## config.mk

```make
export PLATFORM = asap7
export DESIGN_NAME = keypad_scan_event
export DESIGN_NICKNAME = d
export VERILOG_FILES = /design/src/rtl/keypad_scan_event.sv
export SDC_FILE = /design/constraint.sdc
export NUM_CORES = 1
export LEC_CHECK = 0
export BUFFER_PORTS_ARGS = -buffer_cell BUFx2_ASAP7_75t_R
export CAP_MARGIN = 20
export CORE_MARGIN = 2
export CORE_UTILIZATION = 50
export CORNER = BC
export CTS_BUF_LIST = BUFx8_ASAP7_75t_R
export CTS_CLUSTER_DIAMETER = 15
export DETAILED_ROUTE_END_ITERATION = 10
export PLACE_DENSITY_LB_ADDON = 0.08
export SYNTH_ARGS = -nofsm -noshare
export SYNTH_HDL_FRONTEND = slang
export SYNTH_SLANG_ARGS = --single-unit
```

## constraint.sdc

```tcl
# times in ps, capacitances in fF
create_clock -name clk -period 410 [get_ports clk]
set_input_delay 123 -clock clk [delete_from_list [all_inputs] [get_ports clk]]
set_output_delay 123 -clock clk [all_outputs]
set_load 5 [all_outputs]
```

## src/rtl/keypad_scan_event.sv

```systemverilog
// 4x4 keypad scanner: row rotation, per-key frame debounce, press strobes and an event queue.
// Define KEYPAD_EVENT_FIFO_EN for a 4-entry event FIFO; otherwise a single holding register is used.
module keypad_scan_event #(
  parameter int CNT_SCAN   = 60000,
  parameter int DEBOUNCE_N = 3
) (
  input  logic        clk,
  input  logic        rst,
  input  logic [3:0]  col,
  output logic [3:0]  row,
  output logic [15:0] key_out,
  output logic [15:0] key_pulse,
  output logic        ev_valid,
  output logic [3:0]  ev_code,
  input  logic        ev_ready,
  output logic        ev_overflow
);

  localparam int CW = (CNT_SCAN > 1) ? $clog2(CNT_SCAN) : 1;

  logic [CW-1:0] dwell;
  logic [1:0]    row_idx;
  logic [15:0]   raw;
  logic [15:0]   raw_now;
  logic [3:0]    dbc [16];
  logic          tc;
  logic          frame_end;
  logic          push;
  logic          pop;
  logic [3:0]    push_code;

  // Dwell runs as a down-counter; terminal count at zero gives CNT_SCAN cycles per row.
  assign tc        = (dwell == '0);
  assign frame_end = tc && (row_idx == 2'd3);
  assign row       = ~(4'b0001 << row_idx);

  // Debounce must see the sample being latched on the frame-end edge itself.
  always_comb begin
    raw_now = raw;
    raw_now[{row_idx, 2'b00} +: 4] = ~col;
  end

  always_ff @(posedge clk) begin
    if (rst) begin
      dwell     <= CW'(CNT_SCAN - 1);
      row_idx   <= 2'd0;
      raw       <= '0;
      key_out   <= '0;
      key_pulse <= '0;
      for (int i = 0; i < 16; i++) dbc[i] <= '0;
    end else begin
      key_pulse <= '0;
      if (tc) begin
        dwell   <= CW'(CNT_SCAN - 1);
        raw     <= raw_now;
        row_idx <= row_idx + 2'd1;
      end else begin
        dwell <= dwell - 1'b1;
      end
      if (frame_end) begin
        for (int i = 0; i < 16; i++) begin
          if (raw_now[i] != key_out[i]) begin
            if (dbc[i] == 4'(DEBOUNCE_N - 1)) begin
              key_out[i]   <= raw_now[i];
              key_pulse[i] <= raw_now[i];
              dbc[i]       <= '0;
            end else begin
              dbc[i] <= dbc[i] + 4'd1;
            end
          end else begin
            dbc[i] <= '0;
          end
        end
      end
    end
  end

  // Simultaneous presses collapse into one event carrying the lowest key index.
  always_comb begin
    push_code = 4'd0;
    for (int i = 15; i >= 0; i--) begin
      if (key_pulse[i]) push_code = 4'(i);
    end
  end

  assign push = |key_pulse;
  assign pop  = ev_valid && ev_ready;

`ifdef KEYPAD_EVENT_FIFO_EN
  logic [3:0] mem [4];
  logic [1:0] wr_ptr;
  logic [1:0] rd_ptr;
  logic [2:0] count;
  logic       full;
  logic       push_ok;

  assign full    = (count == 3'd4);
  assign push_ok = push && (!full || pop);

  always_ff @(posedge clk) begin
    if (rst) begin
      wr_ptr      <= 2'd0;
      rd_ptr      <= 2'd0;
      count       <= 3'd0;
      ev_overflow <= 1'b0;
      for (int i = 0; i < 4; i++) mem[i] <= 4'd0;
    end else begin
      if (push_ok) begin
        mem[wr_ptr] <= push_code;
        wr_ptr      <= wr_ptr + 2'd1;
      end
      if (pop) rd_ptr <= rd_ptr + 2'd1;
      case ({push_ok, pop})
        2'b10:   count <= count + 3'd1;
        2'b01:   count <= count - 3'd1;
        default: count <= count;
      endcase
      if (push && full && !pop) ev_overflow <= 1'b1;
    end
  end

  assign ev_valid = (count != 3'd0);
  assign ev_code  = ev_valid ? mem[rd_ptr] : 4'd0;
`else
  logic       hold_valid;
  logic [3:0] hold_code;

  always_ff @(posedge clk) begin
    if (rst) begin
      hold_valid  <= 1'b0;
      hold_code   <= 4'd0;
      ev_overflow <= 1'b0;
    end else begin
      if (push && (!hold_valid || pop)) begin
        hold_valid <= 1'b1;
        hold_code  <= push_code;
      end else if (pop) begin
        hold_valid <= 1'b0;
      end
      if (push && hold_valid && !pop) ev_overflow <= 1'b1;
    end
  end

  assign ev_valid = hold_valid;
  assign ev_code  = hold_valid ? hold_code : 4'd0;
`endif

endmodule
```

* Yosys cells after proc, flatten, opt, wreduce, memory -nomap -nowiden
Memory sizes are Yosys's and may differ from the RTL's.
Index checks and enable logic that the tools add are counted.
Widths: inputs -> output; s select.
** Storage, ports and cells
- Bits in writable memories :: 64
- Register bits after elaboration :: 72
- Memories :: 1
- Output and inout bits :: 42
- Bits of input ports :: 7
- Logic and storage cells :: 515
** Operators by class
- Bitwise logic cells :: 83
- Add/sub/neg operators :: 19
- Shifts and indexed selects :: 3
- Reductions and logical operators :: 44
- Equality and inequality tests :: 33
- Multiplexer cells :: 294
** Memory list
- dbc :: depth 16, bits a word 4, rd ports 16, clocked after Yosys merged registers in 0, wr ports 16, RTL line 25 : logic [3:0] dbc [16];
** Operators by type and width (count)
- $mux 4 :: 65
- $mux 1 :: 228
- $add 4x1->4 const B :: 16
- $eq 4x2->1 const B :: 16
- $reduce_or 4->1 :: 16
- $or 1x1->1 :: 48
- $reduce_and 3->1 :: 16
- $not 1->1 :: 33
- $bwmux 16 :: 1
- $logic_not 16->1 :: 1
- $ne 1x1->1 :: 16
- $reduce_or 16->1 :: 1
- $shift 4x6->16 const A :: 1
- $shiftx 4x6->16 :: 1
- $sub 16x1->16 const B :: 1
- $not 4->4 :: 2
- $neg 4->6 :: 1
- $logic_and 1x1->1 :: 5
- $shl 1x2->4 const A :: 1
- $add 2x1->2 const B :: 1
- $eq 2x2->1 const B :: 1
- $logic_not 1->1 :: 2
- $reduce_bool 2->1 :: 1
- $reduce_or 2->1 :: 1
- $logic_or 1x1->1 :: 1

* Logic depth before layout (Yosys ltp)
Gate-level depths: netlist of run 1.
- Depth after elaboration :: 16
- Depth in mapped cells :: 8
- Depth with buffers taken out :: 6

* Worst setup path after synthesis of run 1
OpenSTA, ideal clock, no wires.
- Path kind :: input-to-reg
- From :: input col[2]
- To :: memory dbc[2][2], in the netlist dbc[0][10]
- Arrival :: 245.4 ps
- Path slack :: 149.5 ps
- Stages :: 6
- Required time :: 394.9 ps
- Path buffers :: 0
- Cell sequence :: AND3x1 > AO21x1 > XNOR2x2 > OR5x1 > OA211x2 > INVx1
** RTL lines
- from (decl) :: RTL line 9 : input logic [3:0] col,
- to (decl) :: RTL line 25

* Final worst setup path of run 1
- From :: register row_idx[0]
- To :: output row[3]
** On the way
- Word-level cells in the longest chain between the ends :: 2
** Ends and longest elaborated chain
- from (decl) :: RTL line 22 : logic [1:0] row_idx;
- from (signal assigned) :: RTL line 56 : row_idx <= row_idx + 2'd1;
- $shl 1x2->4 :: RTL line 35 : assign row = ~(4'b0001 << row_idx);
- $not 4->4 :: RTL line 35
- to (decl) :: RTL line 10 : output logic [3:0] row,
No other way between the ends.

==> flow_summary.json, run 1 <==
{
  "vias": 7757,
  "drtIter0Drc": 222,
  "finalCriticalPeriod_ps": 346,
  "grt_pass1_vias": 7150,
  "cts_buffer_depth": 2,
  "numCtsBuffers": 17,
  "place_area_sq_um": 113,
  "rsz0062_at_grt": "false",
  "first_pass_iters": 4,
  "fillerInstances": 1149,
  "clkSlewWorstSetupHoldPaths_ps": 13,
  "syn_to_final_growth_pct": 6.75,
  "drv_cap": 0,
  "start_util": 0.510,
  "synth_cell_types": 36,
  "dp_hpwl_mm": 1.47,
  "cts_max_level": 4,
  "stdcell_area_sq_um": 117,
  "power.density_nw_per_um2": 8110,
  "grt_usage": 0.0732,
  "fin_skew_ps": 4.12,
  "vias_per_cell": 7.46,
  "max_freq_mhz": 2890,
  "syn-cell-area_sq_um": 109,
  "hp-class": "register to register",
  "cp-end-kind": "output port",
  "wl_mm": 2.13,
  "hold_buffers": 0,
  "worst_pin_slew_ps": 137,
  "row_count": 54,
  "setup_tns_ps": 0,
  "hold_slack_ps": 36.8,
  "die_w_um": 18.8,
  "mostFrequentLayoutCell": "DFFHQNx1",
  "io_pins": 49,
  "peakVddDrop_uv": 2760,
  "cts.repair.resized": 0,
  "grt_max_degree": 79,
  "slew-limit-headroom": 0.572,
  "cp_cell_sequence": "NOR2x1 > INVx1 > BUFx2",
  "cts_tree": "done",
  "antenna_left": 0,
  "insertedDiodeCount": 0,
  "synth_nets": 899,
  "required_ps": 287,
  "drv_slew": 0,
  "grt_first_pass_wirelength_mm": 3.42,
  "layout_common_cells": "DFFHQNx1 (136), INVx1 (133), NOR2x1 (70), AND4x1 (63), AND3x1 (61)",
  "start_kind": "register",
  "core-area_sq_um": 214,
  "status": "completed",
  "ys_ff_latch": 136,
  "cp_data_arrival_time_ps": 223,
  "cp_top_family": "flip-flops",
  "crit_buf_inv": 2,
  "setup_violations": 0,
  "syn_area_per_cell_sq_um": 0.123,
  "drive_above_1_share": 0.271,
  "hold_violations": 0,
  "cp_max_fo": 16,
  "die-area_sq_um": 353,
  "crit_path_top_delay_cell": "DFFHQNx1",
  "root_buffer": "BUFx8",
  "io_buffer_count": 48,
  "nNetsFinal": 926,
  "cts_sinks": 136,
  "clk-insertion-delay-late_ps": 49,
  "drc_errors": 0,
  "p_leak_nw": 75.8,
  "min_period_over_period": 0.844,
  "critPathMaxStageDelay_ps": 76,
  "wire_per_inst_um": 2.05,
  "gr-total-overflow": 0,
  "worst-setup-path-type": "register to output port",
  "postCtsSetupBuffers": 0,
  "die_h_um": 18.8,
  "place.gp.congestion": 0.544,
  "yosysSeqAreaShare": 0.363,
  "syn_inst": 892,
  "yosys_warnings": 1
}
-- final timing paths --
path	startpoint	to	slack, ps	cells past startpoint
max	row_idx[0]$_SDFFE_PP0P_	row[3]	64	3
min	dwell[15]$_SDFF_PP1_	dwell[15]$_SDFF_PP1_	37	1
max reg2reg	dwell[11]$_SDFF_PP1_	dbc[0][11]$_SDFFCE_PP0P_	101	6
min reg2reg	dwell[15]$_SDFF_PP1_	dwell[15]$_SDFF_PP1_	37	1
-- layer usage --
layer / routed length, um / vias to the layer above / global-route usage / part of all wire
M1: - / 3155 / - / -
M2: 951 / 4233 / 0.179 / 0.45
M3: 1020 / 341 / 0.144 / 0.48
M4: 139 / 28 / 0.0205 / 0.065
M5: 22 / 0 / 0.0114 / 0.010
M6: 0 / 0 / 0 / 0
M7: 0 / - / 0 / 0
-- cell families after synthesis --
kind of cell	count (synthesis)	synth area share
AO/OA/AOI/OAI	189	0.192
AND/OR/NAND/NOR	361	0.315
XOR/XNOR	28	0.0411
flip-flops	136	0.363
buffers and inverters	178	0.0898
-- final cells by class --
| class | count | area (sq um) | share of cell area |
|---|---|---|---|
| Multi-Input combinational cell | 578 | 59.8 | 0.513 |
| Tap cell | 108 | 3.15 | 0.0270 |
| Inverter | 132 | 5.79 | 0.0496 |
| Timing Repair Buffer | 54 | 4.08 | 0.0350 |
| Clock inverter | 14 | 1.02 | 0.00875 |
| Clock buffer | 18 | 3.15 | 0.0270 |
| Sequential cell | 136 | 39.7 | 0.340 |
-- cells in the mapped netlist (all sizes together) --
cell    count  area share
AO221       1      0.0013
OR2        14       0.011
AOI211      1      0.0016
DFFHQN    136        0.36
BUF        46       0.037
OA211      32       0.034
AND2       24       0.020
AND4       64       0.060
AO33        2      0.0027
NOR2       70       0.056
AOI21      33       0.035
INV       132       0.053
OAI21       4      0.0043
OA21       50       0.047
OR5         7      0.0075
NAND2      28       0.024
NAND3       2      0.0029
AO32        4      0.0043
XNOR2      24       0.035
XOR2        4      0.0059
AND3       63       0.052
OR4        28       0.026
AO31        9       0.019
AO21       53       0.042
AND5        7       0.012
OR3        54       0.043
-- power breakdown --
| part | leakage [nW] | internal, mW | switching, mW |
|---|---|---|---|
| logic | 50.4 | 0.00771 | 0.0168 |
| registers | 22.0 | 0.502 | 0.00134 |
| clock network | 3.42 | 0.214 | 0.205 |
-- sequential cells by signal, indices dropped and copies added (netlist names) --
signal,cells
ev_valid,1
dwell,16
ev_overflow,1
raw,16
hold_code,4
key_pulse,16
key_out,16
dbc,64
row_idx,2
-- metrics by stage --
step / setup slack (ps) / total power [mW] / std cells / utilization
floorplan: 149 / 0.540 / 892 / -
global placement: 108 / 0.543 / 1008 / 0.525
detailed placement: 100 / 0.544 / 1008 / 0.525
CTS: 63.3 / 0.951 / 1040 / 0.545
global route: 53.8 / 0.969 / 1040 / 0.545
finish: 64.0 / 0.946 / 1040 / 0.545
(Power assumes the default switching activity.)
==> inputs of run 2 (changes only) <==
==> constraint.sdc (replaced) <==
# times in ps, capacitances in fF
create_clock -name clk -period 320 [get_ports clk]
set_input_delay 96 -clock clk [delete_from_list [all_inputs] [get_ports clk]]
set_output_delay 96 -clock clk [all_outputs]
set_load 5 [all_outputs]
==> run 2 against run 1 <==
Against the previous run: utilization rose by 0.31 points; worst hold slack got worse by 0.13 ps; worst setup slack worse by 42 ps; sequential share of layout area shrank 0.19 points; critical path type unchanged.
==> flow_summary.json, run 2 (synthesized netlist as in run 1, its figures left out) <==
{
  "status": "completed",
  "worst_pin_slew_ps": 137,
  "grt_first_pass_wirelength_mm": 3.50,
  "max_freq_mhz": 3360,
  "root_buffer": "BUFx8",
  "p_clk_frac": 0.449,
  "fin_skew_ps": 4.85,
  "grt_pass1_vias": 7191,
  "required_ps": 224,
  "gr-total-overflow": 0,
  "die-area_sq_um": 353,
  "reg2reg_slack_ps": 52,
  "cts_sinks": 136,
  "dp_hpwl_mm": 1.52,
  "hold_path_depth": 1,
  "die_h_um": 18.8,
  "cts.repair.resized": 0,
  "reg2reg_from": "dwell[11]$_SDFF_PP1_",
  "critPathMaxStageDelay_ps": 41,
  "rsz0062_at_grt": "false",
  "drv_slew": 0,
  "crit_path_top_delay_cell": "DFFHQNx1",
  "drive_above_1_share": 0.276,
  "cp_cell_sequence": "BUFx3 > INVx1 > NAND2x2 > BUFx2",
  "min_period_over_period": 0.930,
  "stdcell_area_sq_um": 117,
  "clk-insertion-delay-late_ps": 49,
  "min_to": "raw[14]$_SDFFE_PP0P_",
  "grt_usage": 0.0749,
  "largest_register_ffs": 64,
  "setup_violations": 0,
  "drtIter0Drc": 226,
  "p_sw_frac": 0.235,
  "p_comb_frac": 0.026,
  "place.gp.congestion": 0.566,
  "drc_errors": 0,
  "row_count": 54,
  "nNetsFinal": 931,
  "dr_wl_m3_mm": 1.05,
  "wl_mm": 2.19,
  "first_pass_iters": 3,
  "hold_buffers": 0,
  "power.density_nw_per_um2": 10500,
  "power_frac_seq": 0.525,
  "m4_length_um": 151,
  "wl_m2_um": 957,
  "final_util": 0.548,
  "top_layer": "M5",
  "hold_slack_ps": 36.7,
  "cp_data_arrival_time_ps": 202,
  "die_w_um": 18.8,
  "wire_per_inst_um": 2.09,
  "place_area_sq_um": 113,
  "p_leak_nw": 76.7,
  "cts_tree": "done",
  "postCtsSetupBuffers": 0,
  "drv_cap": 0,
  "vias": 7935,
  "clkSlewWorstSetupHoldPaths_ps": 13,
  "cp-end-kind": "output port",
  "slew-limit-headroom": 0.573,
  "antenna_left": 0,
  "io_buffer_count": 48,
  "mostFrequentLayoutCell": "DFFHQNx1",
  "finalCriticalPeriod_ps": 298,
  "layout_common_cells": "DFFHQNx1 (136), INVx1 (132), NOR2x1 (70), AND4x1 (63), AND3x1 (61)",
  "insertedDiodeCount": 0,
  "r2r_end": "dbc[0][22]$_SDFFCE_PP0P_",
  "cts_max_level": 4,
  "start_util": 0.510,
  "setup_tns_ps": 0,
  "vias_per_cell": 7.59,
  "hp-class": "register to register",
  "r2r_cells": 6,
  "cp_max_fo": 15,
  "p_int_mw": 0.939,
  "hold_path.startpoint": "raw[14]$_SDFFE_PP0P_",
  "cp_top_family": "buffers and inverters",
  "hold_violations": 0,
  "start_kind": "register",
  "power_mw": 1.23,
  "p_sw_mw": 0.288,
  "numCtsBuffers": 17,
  "io_pins": 49,
  "syn_to_final_growth_pct": 7.36,
  "largest-register": "dbc",
  "worst-setup-path-type": "register to output port",
  "peakVddDrop_uv": 3880,
  "core-area_sq_um": 214,
  "crit_buf_inv": 3,
  "cts_buffer_depth": 2,
  "grt_max_degree": 60
}
[run 2: cell count changes in the layout (fill, tap and decap cells not counted), sizes merged]
cell	previous run	this run
BUF	72	78
INV	146	145
[run 2: how the worst max path moves through the flow]
stage / start / cells past startpoint / end / slack (ps)
global route: row_idx[0]$_SDFFE_PP0P_ / 4 / row[1] / 15
global placement: dwell[11]$_SDFF_PP1_ / 6 / key_out[7]$_SDFFE_PP0P_ / 59
finish: row_idx[0]$_SDFFE_PP0P_ / 4 / row[1] / 22
CTS: row_idx[0]$_SDFFE_PP0P_ / 4 / row[1] / 23
floorplan: col[2] / 6 / dbc[0][10]$_SDFFCE_PP0P_ / 86
detailed placement: dwell[11]$_SDFF_PP1_ / 6 / dbc[0][13]$_SDFFCE_PP0P_ / 53
[run 2: layout make-up]
class | count | area, sq um
fill | 1133 | 96.8
multi-input combinational | 578 | 59.8
sequential | 136 | 39.7
inverter | 132 | 5.79
timing repair buffer | 59 | 4.64
clock buffer | 19 | 3.32
tap | 108 | 3.15
clock inverter | 13 | 0.962
[run 2: worst register-to-register path, stage delays in order (launching register included)]
cell	delay, ps
DFFHQNx1	49
AND5x2	44
AND5x1	36
BUFx3	23
AND2x2	52
AND4x1	41
OR3x1	13
[run 2: power by group through the flow]
stage               combinational (mW)  sequential [mW]  clock [mW]
finish                          0.0321            0.644       0.551
global route                    0.0335            0.644       0.576
CTS                             0.0323            0.645       0.556
detailed placement              0.0323            0.665           0
global placement                0.0319            0.665           0
floorplan                       0.0272            0.665           0
[run 2: per-layer routing]
| layer | vias to the layer above | global-route usage |
|---|---|---|
| M7 | - | 0 |
| M1 | 3165 | - |
| M4 | 37 | 0.0225 |
| M6 | 0 | 0 |
| M3 | 379 | 0.147 |
| M5 | 0 | 0.0124 |
| M2 | 4354 | 0.182 |
[run 2: through the flow]
| stage | instances | setup WS, ps |
|---|---|---|
| floorplan | 892 | 86.5 |
| global placement | 1013 | 59.3 |
| detailed placement | 1013 | 53.1 |
| CTS | 1045 | 23.0 |
| global route | 1045 | 15.5 |
| finish | 1045 | 22.4 |
==> inputs of run 3 (changes only) <==
--- a/config.mk
+++ b/config.mk
@@ -8,7 +8,7 @@
 export BUFFER_PORTS_ARGS = -buffer_cell BUFx2_ASAP7_75t_R
 export CAP_MARGIN = 20
 export CORE_MARGIN = 2
-export CORE_UTILIZATION = 50
+export CORE_UTILIZATION = 62
 export CORNER = BC
 export CTS_BUF_LIST = BUFx8_ASAP7_75t_R
 export CTS_CLUSTER_DIAMETER = 15
==> run 3 against run 2 <==
Against the previous run: non-clock buffer count shrank 2; utilization grew 14 points; worst setup slack gained 1.8 ps; combinational power shrank 3%; first-iteration DRC count grew 5.3%; wire length shrank 2.7%; clock skew grew 0.77 ps; critical path type unchanged; largest power group unchanged; highest routed layer unchanged.
==> flow_summary.json, run 3 (synthesized netlist as in run 1, its figures left out) <==
{
  "drc_errors": 0,
  "largest-register": "dbc",
  "p_sw_frac": 0.222,
  "first_pass_iters": 4,
  "wl_m2_um": 861,
  "cp_data_arrival_time_ps": 200,
  "p_sw_mw": 0.270,
  "layout_common_cells": "DFFHQNx1 (136), INVx1 (135), NOR2x1 (70), AND4x1 (63), AND3x1 (61)",
  "hold_path.startpoint": "raw[15]$_SDFFE_PP0P_",
  "dr_wl_m3_mm": 1.06,
  "p_comb_frac": 0.025,
  "root_buffer": "BUFx8",
  "antenna_left": 0,
  "io_buffer_count": 48,
  "peakVddDrop_uv": 4220,
  "wire_per_inst_um": 2.06,
  "vias_per_cell": 7.69,
  "setup_violations": 0,
  "clk-insertion-delay-late_ps": 50,
  "grt_usage": 0.0855,
  "row_count": 48,
  "nNetsFinal": 929,
  "setup_tns_ps": 0,
  "dp_hpwl_mm": 1.49,
  "slew-limit-headroom": 0.524,
  "cts_sinks": 136,
  "core-area_sq_um": 171,
  "startpoint": "row_idx[0]$_SDFFE_PP0P_",
  "wl_mm": 2.13,
  "cts_buffer_depth": 2,
  "syn_to_final_growth_pct": 6.88,
  "vias": 7925,
  "p_int_mw": 0.947,
  "cts_max_level": 4,
  "grt_max_degree": 79,
  "cts_tree": "done",
  "p_leak_nw": 76.6,
  "die-area_sq_um": 298,
  "gr-total-overflow": 0,
  "io_pins": 49,
  "postCtsSetupBuffers": 0,
  "required_ps": 224,
  "finalCriticalPeriod_ps": 296,
  "cp_max_fo": 13,
  "top_layer": "M5",
  "hp-class": "register to register",
  "reg2reg_from": "row_idx[0]$_SDFFE_PP0P_",
  "numCtsBuffers": 17,
  "p_clk_frac": 0.445,
  "rsz0062_at_grt": "false",
  "cts.repair.resized": 0,
  "cp-end-kind": "output port",
  "status": "completed",
  "grt_first_pass_wirelength_mm": 3.45,
  "hold_slack_ps": 37.1,
  "min_period_over_period": 0.924,
  "drv_cap": 0,
  "worst_pin_slew_ps": 152,
  "power.density_nw_per_um2": 10400,
  "drive_above_1_share": 0.272,
  "hold_buffers": 0,
  "start_util": 0.640,
  "largest_register_ffs": 64,
  "place_area_sq_um": 113,
  "grt_pass1_vias": 7348,
  "hold_violations": 0,
  "drtIter0Drc": 238,
  "die_h_um": 17.3,
  "mostFrequentLayoutCell": "DFFHQNx1",
  "start_kind": "register",
  "stdcell_area_sq_um": 117,
  "drv_slew": 0,
  "m4_length_um": 175,
  "fin_skew_ps": 5.62,
  "power_frac_seq": 0.530,
  "max_freq_mhz": 3380,
  "die_w_um": 17.3,
  "power_mw": 1.22,
  "place.gp.congestion": 0.570,
  "clkSlewWorstSetupHoldPaths_ps": 12,
  "worst-setup-path-type": "register to output port",
  "insertedDiodeCount": 0
}
[run 3: cell count changes in the layout (fill, tap and decap cells not counted), moves of 2 or more]
cell / delta
INVx3: +3
INVx1: +3
INVx5: -2
INVx2: -3
BUFx3: -3
[run 3: cell type report]
type | instances | area, sq um
clock buffers | 20 | 3.50
inverters | 132 | 5.79
flip-flops and latches | 136 | 39.7
fillers | 892 | 53.9
clock inverters | 12 | 0.729
multi-input cells | 578 | 59.8
repair buffers | 57 | 4.52
well taps | 96 | 2.80
[run 3: final timing paths]
kind / endpoint / slack, ps / depth (start not counted)
worst max-delay path: row[3] / 24 / 3
worst min-delay path: raw[15]$_SDFFE_PP0P_ / 37 / 1
worst max register to register: dbc[0][31]$_SDFFCE_PP0P_ / 61 / 6
worst min register to register: raw[15]$_SDFFE_PP0P_ / 37 / 1
[run 3: metal layers]
| layer | vias up | GRT usage |
|---|---|---|
| M1 | 3161 | - |
| M2 | 4294 | 0.199 |
| M3 | 429 | 0.176 |
| M4 | 41 | 0.0207 |
| M5 | 0 | 0.0174 |
| M6 | 0 | 0 |
| M7 | - | 0 |
[run 3: critical path, cell delays in order, from the launching register on]
cell and delay [ps]:
DFFHQNx1 59, NOR2x1 49, INVx1 16, BUFx2 22
[run 3: power groups by stage]
stage | Combinational (mW) | Clock, mW | Sequential [mW]
final | 0.0310 | 0.541 | 0.645
after detailed placement | 0.0307 | 0 | 0.665
after floorplan | 0.0272 | 0 | 0.665
after global placement | 0.0304 | 0 | 0.665
after global routing | 0.0324 | 0.562 | 0.644
after CTS | 0.0308 | 0.543 | 0.645
[run 3: metrics by stage]
stage | worst slack, ps | util | std cells
2_1_floorplan | 86.5 | - | 892
3_3_place_gp | 67.0 | 0.659 | 999
3_5_place_dp | 64.1 | 0.659 | 999
4_1_cts | 25.0 | 0.684 | 1031
5_1_grt | 17.2 | 0.684 | 1031
6_report | 24.3 | 0.684 | 1031
